[config.mk]
export PLATFORM = ihp-sg13g2
export DESIGN_NAME = datapath
export DESIGN_NICKNAME = d
export VERILOG_FILES = /design/src/rtl/datapath_pkg.sv /design/src/rtl/datapath_regfile.sv /design/src/rtl/datapath.sv
export SDC_FILE = /design/constraint.sdc
export NUM_CORES = 2
export LEC_CHECK = 0
export BUFFER_PORTS_ARGS = -buffer_cell sg13g2_buf_2
export CAP_MARGIN = 5
export CELL_PAD_IN_SITES_DETAIL_PLACEMENT = 0
export CELL_PAD_IN_SITES_GLOBAL_PLACEMENT = 2
export CORE_UTILIZATION = 44
export CTS_CLUSTER_SIZE = 5
export DETAILED_ROUTE_END_ITERATION = 10
export PLACE_DENSITY_LB_ADDON = 0.05
export REMOVE_ABC_BUFFERS = 1
export SYNTH_ARGS = -nofsm -noshare
export SYNTH_HDL_FRONTEND = slang
export SYNTH_SLANG_ARGS = --single-unit
[constraint.sdc]
create_clock -name clk -period 6 [get_ports clk]
set_input_delay 1.5 -clock clk [delete_from_list [all_inputs] [get_ports clk]]
set_output_delay 1.5 -clock clk [all_outputs]
set_load 0.005 [all_outputs]
[src/rtl/datapath_pkg.sv]
// Shared MIPS datapath declarations: field types, opcodes and control-select encodings.
package mips_decls_p;

    typedef logic [5:0] opcode_t;
    typedef logic [5:0] funct_t;

    localparam opcode_t OP_RTYPE = 6'b000000;
    localparam opcode_t OP_J     = 6'b000010;
    localparam opcode_t OP_BEQ   = 6'b000100;
    localparam opcode_t OP_ADDI  = 6'b001000;
    localparam opcode_t OP_LW    = 6'b100011;
    localparam opcode_t OP_SW    = 6'b101011;

    localparam logic [2:0] ALU_AND = 3'b000;
    localparam logic [2:0] ALU_OR  = 3'b001;
    localparam logic [2:0] ALU_ADD = 3'b010;
    localparam logic [2:0] ALU_SUB = 3'b110;
    localparam logic [2:0] ALU_SLT = 3'b111;

    localparam logic [1:0] SRCB_B       = 2'b00;
    localparam logic [1:0] SRCB_FOUR    = 2'b01;
    localparam logic [1:0] SRCB_IMM     = 2'b10;
    localparam logic [1:0] SRCB_IMM_SH2 = 2'b11;

    localparam logic [1:0] PCSRC_ALURES = 2'b00;
    localparam logic [1:0] PCSRC_ALUOUT = 2'b01;
    localparam logic [1:0] PCSRC_JUMP   = 2'b10;

    function automatic logic [31:0] sign_ext16(input logic [15:0] imm);
        return {{16{imm[15]}}, imm};
    endfunction

endpackage

[src/rtl/datapath_regfile.sv]
// 32x32 register file: two combinational read ports, one synchronous write port, R0 fixed at zero.
module regfile (
    input  logic        clk,
    input  logic        i_we,
    input  logic [4:0]  i_ra1,
    input  logic [4:0]  i_ra2,
    input  logic [4:0]  i_wa,
    input  logic [31:0] i_wd,
    output logic [31:0] o_rd1,
    output logic [31:0] o_rd2
);

    logic [31:0] r_mem [32];

    // Contents are intentionally not reset; reads of R0 are forced to zero instead.
    always_ff @(posedge clk) begin
        if (i_we && (i_wa != 5'd0))
            r_mem[i_wa] <= i_wd;
    end

    assign o_rd1 = (i_ra1 == 5'd0) ? '0 : r_mem[i_ra1];
    assign o_rd2 = (i_ra2 == 5'd0) ? '0 : r_mem[i_ra2];

endmodule

[src/rtl/datapath.sv]
// Multicycle MIPS datapath: architectural state, holding registers, ALU and muxes driven by the controller.
module datapath
    import mips_decls_p::*;
(
    input  logic        clk,
    input  logic        reset,
    input  logic        pcen,
    input  logic        irwrite,
    input  logic        regwrite,
    input  logic        alusrca,
    input  logic        iord,
    input  logic        memtoreg,
    input  logic        regdst,
    input  logic [1:0]  alusrcb,
    input  logic [1:0]  pcsrc,
    input  logic [2:0]  alucontrol,
    input  logic [31:0] readdata,
    output logic [31:0] adr,
    output logic [31:0] writedata,
    output opcode_t     opcode,
    output funct_t      funct,
    output logic        zero
);

    logic [31:0] r_pc, r_ir, r_data, r_a, r_b, r_aluout;
    logic [31:0] w_rd1, w_rd2, w_signimm, w_srca, w_srcb, w_aluresult, w_pcnext, w_wd3;
    logic [4:0]  w_wa3;

    always_ff @(posedge clk or posedge reset) begin
        if (reset) begin
            r_pc     <= '0;
            r_ir     <= '0;
            r_data   <= '0;
            r_a      <= '0;
            r_b      <= '0;
            r_aluout <= '0;
        end else begin
            if (pcen)
                r_pc <= w_pcnext;
            if (irwrite)
                r_ir <= readdata;
            r_data   <= readdata;
            r_a      <= w_rd1;
            r_b      <= w_rd2;
            r_aluout <= w_aluresult;
        end
    end

    assign w_wa3 = regdst ? r_ir[15:11] : r_ir[20:16];
    assign w_wd3 = memtoreg ? r_data : r_aluout;

    // Write is suppressed while reset is high so an abandoned instruction cannot commit.
    regfile u_regfile (
        .clk   (clk),
        .i_we  (regwrite & ~reset),
        .i_ra1 (r_ir[25:21]),
        .i_ra2 (r_ir[20:16]),
        .i_wa  (w_wa3),
        .i_wd  (w_wd3),
        .o_rd1 (w_rd1),
        .o_rd2 (w_rd2)
    );

    assign w_signimm = sign_ext16(r_ir[15:0]);
    assign w_srca    = alusrca ? r_a : r_pc;

    always_comb begin
        w_srcb = r_b;
        case (alusrcb)
            SRCB_B:       w_srcb = r_b;
            SRCB_FOUR:    w_srcb = 32'd4;
            SRCB_IMM:     w_srcb = w_signimm;
            SRCB_IMM_SH2: w_srcb = {w_signimm[29:0], 2'b00};
            default:      w_srcb = r_b;
        endcase
    end

    always_comb begin
        w_aluresult = '0;
        case (alucontrol)
            ALU_ADD: w_aluresult = w_srca + w_srcb;
            ALU_SUB: w_aluresult = w_srca - w_srcb;
            ALU_AND: w_aluresult = w_srca & w_srcb;
            ALU_OR:  w_aluresult = w_srca | w_srcb;
            ALU_SLT: w_aluresult = ($signed(w_srca) < $signed(w_srcb)) ? 32'd1 : 32'd0;
            default: w_aluresult = '0;
        endcase
    end

    always_comb begin
        w_pcnext = w_aluresult;
        case (pcsrc)
            PCSRC_ALUOUT: w_pcnext = r_aluout;
            PCSRC_JUMP:   w_pcnext = {r_pc[31:28], r_ir[25:0], 2'b00};
            default:      w_pcnext = w_aluresult;
        endcase
    end

    assign adr       = iord ? r_aluout : r_pc;
    assign writedata = r_b;
    assign opcode    = r_ir[31:26];
    assign funct     = r_ir[5:0];
    assign zero      = (w_aluresult == '0);

endmodule

* After elaboration in Yosys (flattened, before gate mapping)
Memories as Yosys holds them, arrays and structs flattened.
Index checks and enable logic that the tools add are counted.
** Word-level totals
- Memories kept :: 1
- Memory bits (writable) :: 1024
- Register bits after elaboration :: 192
- Word-level logic and storage cells :: 45
- Memory bits (read-only) :: 0
- Output and inout port bits :: 77
- Latch bits :: 0
** Operators by class
- Multipliers :: 0
- Shifts and indexed selects :: 0
- $lt $le $gt $ge :: 1
- Multiplexer cells :: 12
- Add/sub/neg operators :: 2
- Equal/unequal tests :: 9
- Bitwise logic cells :: 5
- Reduce and logical (&&, ||, !) cells :: 8
- Divide/modulo/power cells :: 0
** Memory list
- u_regfile.r_mem :: depth 32, width 32, rd ports 2, clocked after Yosys merged registers in 0, wr ports 1, RTL line datapath_regfile.sv:13 : logic [31:0] r_mem [32];
** Operators by type and width (number)
- two-way mux 32 bit :: 5
- one-hot mux 32 bit (5 select lines) :: 1
- one-hot mux 32 bit (4 select lines) :: 1
- one-hot mux 32 bit (2 select lines) :: 1
- adder 32 bit :: 1
- bitwise AND 32 bit :: 1
- logical NOT 32 bit :: 1
- < comparator 32 bit :: 1
- bitwise OR 32 bit :: 1
- subtractor 32 bit :: 1
- logical NOT 5 bit :: 2
- equality test 2 bit, second input constant :: 3
- equality test 3 bit, second input constant :: 2
- two-way mux 5 bit :: 1
- nonzero test 5 bit :: 1
- equality test 2 x 1 -> 1 bit, second input constant :: 2
- equality test 3 x 1 -> 1 bit, second input constant :: 1
- equality test 3 x 2 -> 1 bit, second input constant :: 1
- logical NOT 3 bit :: 1
- two-way mux 1 bit :: 3
- logical NOT 2 bit :: 1
- NOT 1 bit :: 2
- AND reduction 2 bit :: 1
- bitwise AND 1 bit :: 1
- logical AND 1 bit :: 1

* Depth between registers and ports, before layout
- Word-level depth :: 6
- Depth in mapped cells :: 25

* Modules after synthesis
A second synthesis with hierarchy kept.
** Second synthesis, totals
- Cell total of the unflattened synthesis :: 5600
- Area, all modules :: 125062.2 sq um
** By module, submodules not included
- regfile :: area each 99782.2 sq um, times used 1, cells each 3879, seq. area each 48596.9 sq um
- datapath :: area each 25280.1 sq um, times used 1, cells each 1721, seq. area each 9405.8 sq um

* Worst setup path before layout
OpenSTA, ideal clock, no wires.
- Kind :: input port to output port
- Start point :: input alusrca
- End point :: output zero
- Cell stages on the path :: 24
- Buffers on the path :: 8
- Setup slack :: 591 ps
- Arrival time :: 3909 ps
- Data required time :: 4500 ps
- Path through :: buf_8 -> buf_16 -> mux2_1 -> buf_2 -> a221oi_1 -> buf_2 -> a21o_1 -> nor4_1 -> nand4_1 -> nand4_1 -> buf_2 -> nand3_1 -> buf_2 -> a21o_1 -> o21ai_1 -> buf_2 -> nand4_1 -> nand3_1 -> mux2_1 -> or4_1 -> buf_4 -> nor4_2 -> nand4_1 -> nor4_2
** On the way
- Elaborated cells between the ends (all ways) :: 9
- Classes of those cells :: 2 x add/sub; 1 x order compare; 3 x mux; 2 x bitwise; 1 x reduce/logical
** RTL lines
- start: declaration :: RTL line datapath.sv:10 : input logic alusrca,
- two-way mux 32 bit * :: RTL line datapath.sv:65 : assign w_srca = alusrca ? r_a : r_pc;
- subtractor 32 bit (tied with other cells) :: RTL line datapath.sv:82 : ALU_SUB: w_aluresult = w_srca - w_srcb;
- one-hot mux 32 bit (5 select lines) * :: RTL line datapath.sv:80 : case (alucontrol)
- net w_aluresult[30] :: RTL line datapath.sv:26 : logic [31:0] w_rd1, w_rd2, w_signimm, w_srca, w_srcb, w_aluresult, w_pcnext, w_wd3;
- logical NOT 32 bit * :: RTL line datapath.sv:103 : assign zero = (w_aluresult == '0);
- end: declaration :: RTL line datapath.sv:22 : output logic zero
The timed path passes the listed nets; every way through them passes the cells marked *.

* Final worst setup path
Same ends and word-level chain as after synthesis.

==> summary.txt <==
Clocking
  • Cts hold-fix bufs: 0
  • CTS tree: done
  • Clock Latency Late Sink: around 0.44 ns
  • Clk buf depth: 4
  • Clk sinks: between 1000 and 1500
  • CTS root buffer: buf_16
  • Clock transition at path regs: ~0.02 ns
  • Num CTS Buffers: 318
  • H-tree Lvls: 6

Synth
  • Sequential area share after synthesis: about 49%
  • Post-Syn Area per Cell: between 15 and 20 µm²
  • Post-synthesis instance total: about 6500
  • Cell Area, Synth: between 0.1 and 0.15 mm²
  • YS warnings: 2
  • Synth Register Bits: around 1200
  • Synth unique cells: 38

Cells and area
  • Synth-to-layout area growth: 22.53%
  • Reg area: 0.05800 mm²
  • Area of the multi-input gates: 0.05409 mm²
  • Final Cell Area: about 0.15 mm²
  • Commonest non-fill, non-tap cell in the layout: dfrbpq_1
  • Commonest non-fill, non-tap cells in the layout: 1184 x dfrbpq_1, 1151 x buf_1, 992 x tiehi, 931 x o21ai_1, 925 x nand2_1
  • Final Util: between 50 and 60%
  • Filler cell count: around 15000
  • Final cell count without fillers: 8370
  • Layout Nets: about 8400
  • Layout cell share with drive strength beyond 1: under 10%

Power and ir drop
  • Max IR drop VDD: between 5000 and 6000 µV
  • Comb power frac: between 10% and 20%
  • Cell internal pwr: 23080 µW
  • Switching Fraction: between 20% and 30%
  • Clk pwr share: between 30% and 40%
  • Sw Pwr: around 6300 µW
  • Leakage: a little under 9 µW
  • Power per cell area: slightly above 200 mW/mm²
  • Flop pwr share: a little under half
  • Final total power: 29410 µW

Setup path
  • Worst Setup EP: zero
  • CP most frequent cell: buf_2
  • Reg2Reg Setup Slack: between 0.5 and 0.6 ns
  • Worst r2r src: r_ir[2]$_DFFE_PP0P_
  • Crit path buf inv count: 10
  • CP max stage cell: mux2_2
  • Setup crit start: alusrca
  • Top Family by Delay on Critical Path: simple AND/OR/NAND/NOR gates
  • R2R cell count: slightly below 60
  • WP data required: between 4 and 5 ns
  • WP depth: 26
  • CP peak stage delay: 0.21 ns
  • Worst Path Max Fanout: 8
  • Nature of the critical path endpoint: output pin
  • R2r endpoint: r_pc[22]$_DFFE_PP0P_
  • Worst Path Arrival: 4.85 ns
  • Crit Path Category: input port to output pin
  • Startpoint Class: input port

Die
  • Die Area: 0.3075 mm²
  • Initial cell density of the core: between 40 and 50%
  • Row count: ~140
  • Die Width: 554.5 µm
  • Number of tapcells: 0
  • Core ar.: about 0.27 mm²
  • I/O pin total: approximately 130
  • Die Y: about 550 µm

Global routing
  • Global-route wire length before repair: around 480000 µm
  • Antenna violations before repair: 10
  • Vias in the first global route: 55321
  • GRT Util Overall: 13.93%
  • Largest net degree at the start of global routing: 17
  • Total congestion overflow: 0

Status
  • Status: finished with violations
  • Failing checks: max-fanout violations, negative setup slack

Placement
  • Gpl congestion: about 0.51
  • Dpl cell area: about 0.13 mm²
  • DP HPWL: approximately 270000 µm
  • I/O Buffers: between 100 and 150
  • Total placed cells including tap cells: roughly 7900

Timing
  • Post-layout minimum cycle time: around 6.4 ns
  • Part of the cycle the worst path needs: 105.8%
  • Worst slew pin tran: between 1 and 1.5 ns
  • Max Slew Vio Count: 0
  • RSZ-0062 raised after global routing: true
  • Fin. Hold Viols: 0
  • Clk_skew: between 0.01 and 0.015 ns
  • Slew margin rel.: 43.28%
  • Setup-failing EPs final: 2
  • Max-fanout violation count: 4
  • Final worst slack: -0.3504 ns
  • Fmax achieved: 157.5 MHz

Route
  • Metal2 Wirelength: ~160000 µm
  • Final wirelength: about 340000 µm
  • Vias after detailed routing: approximately 55000
  • Remaining antenna violation count: 0
  • Total iterations of the first detailed-routing run: 5
  • DRT iter0 DRCs: ~3400
  • Vias per Instance: approximately 6.6
  • # DRC: 0
  • Metal3 WL: between 150000 and 200000 µm
  • WL/cell: ~40 µm
  • Detail Route Metal4 WL: around 14000 µm

Min path
  • Hold Crit Start: u_regfile.r_mem[24][13]$_DFFE_PP_
  • Hold Crit Class: register to register

Flow run
  • Max-Cap Viols: 0
-- layer usage --
layer | share of wire (%) | global-route usage, %
Metal5 | 0.10 | 0.03054
Metal2 | 48 | 31.52
Metal4 | 4.1 | 0.5433
Metal3 | 48 | 24.22
-- worst min-delay path by stage --
stage                                         to  depth (start not counted)
2_1_floorplan  u_regfile.r_mem[19][13]$_DFFE_PP_                          2
3_3_place_gp   u_regfile.r_mem[19][12]$_DFFE_PP_                          2
3_5_place_dp   u_regfile.r_mem[24][13]$_DFFE_PP_                          2
4_1_cts        u_regfile.r_mem[24][13]$_DFFE_PP_                          2
5_1_grt         u_regfile.r_mem[4][24]$_DFFE_PP_                          2
6_report       u_regfile.r_mem[24][13]$_DFFE_PP_                          2
-- registers in the layout, summed over array words and instances (netlist names) --
signal           flops
writedata           32
u_regfile.r_mem    992
r_aluout            32
r_a                 32
r_pc                32
r_data              32
r_ir                32
-- power by group through the flow --
stage | Sequential, µW | Clock [µW] | Combinational (µW)
after global placement | 13800 | 0 | 4090
after CTS | 13700 | 11400 | 4200
after global routing | 13900 | 11800 | 4640
after detailed placement | 13800 | 0 | 4130
after floorplan | 13600 | 0 | 3540
final | 13700 | 11400 | 4260
-- cell families after synthesis --
kind of cell / after synthesis / synth area share, %
mux: 734 / 17.90
flops: 1184 / 48.84
simple gates: 1790 / 11.75
xor+xnor: 51 / 0.6233
other cells: 1 / 0.006111
compound gates: 1829 / 15.21
buf+inv: 894 / 5.670
-- synth_stat cells (all sizes together) --
cell | number | area (µm²)
xor2 | 22 | 319.3
and2 | 62 | 562.5
nor4 | 7 | 108.9
nor2 | 469 | 3415
nand3b | 5 | 63.50
a221oi | 194 | 2816
and3 | 9 | 114.3
nand2 | 932 | 6779
xnor2 | 29 | 420.9
a21o | 57 | 723.9
mux2 | 336 | 6096
tiehi | 1 | 7.258
dfrbpq | 1184 | 58000
nand3 | 54 | 489.9
mux4 | 398 | 15160
or2 | 20 | 181.4
a22oi | 105 | 1139
nand4 | 25 | 272.2
a21oi | 542 | 4933
nand2b | 57 | 517.1
inv | 110 | 600.6
and4 | 6 | 87.09
nor3 | 41 | 379.2
nor2b | 92 | 834.6
or3 | 4 | 50.80
o21ai | 931 | 8446
buf | 784 | 6133
or4 | 7 | 101.6
-- worst reg2reg max path: cells and delay by family, from the launching register on --
family,cells,stage delay (ns)
AO/OA/AOI/OAI,11,1.35
multiplexers,2,0.29
buffers and inverters,43,3.10
AND/OR/NAND/NOR,2,0.16
XOR/XNOR,1,0.10
flip-flops,1,0.31
-- metrics by stage --
step	setup slack, ns	hold slack, ns	setup TNS, ns
5_1_grt	-0.4972	0.3067	-0.8242
3_5_place_dp	-0.3559	0.2861	-0.3559
4_1_cts	-0.2208	0.2918	-0.3983
3_3_place_gp	-0.3615	0.2808	-0.3615
6_report	-0.3504	0.2892	-0.6404
2_1_floorplan	-1.006	0.2712	-540.77
-- cell type report --
type,count,share of cell area [%]
multi-input cells,4404,37.17
tie cells,992,4.947
clock inverters,1,0.003741
clock buffers,337,10.50
flip-flops and latches,1184,39.86
repair buffers,1338,7.085
inverters,110,0.4164
diodes,4,0.01496
-- timing repair --
item                       in CTS  in global routing
hold endpoints to repair        0                  0
setup endpoints to repair       1                  2
resized for setup               7                 36
gates cloned                    0                  0
pin swaps                      29                 34
setup buffers                  87                 18
Power figures use the tool's default switching activity.
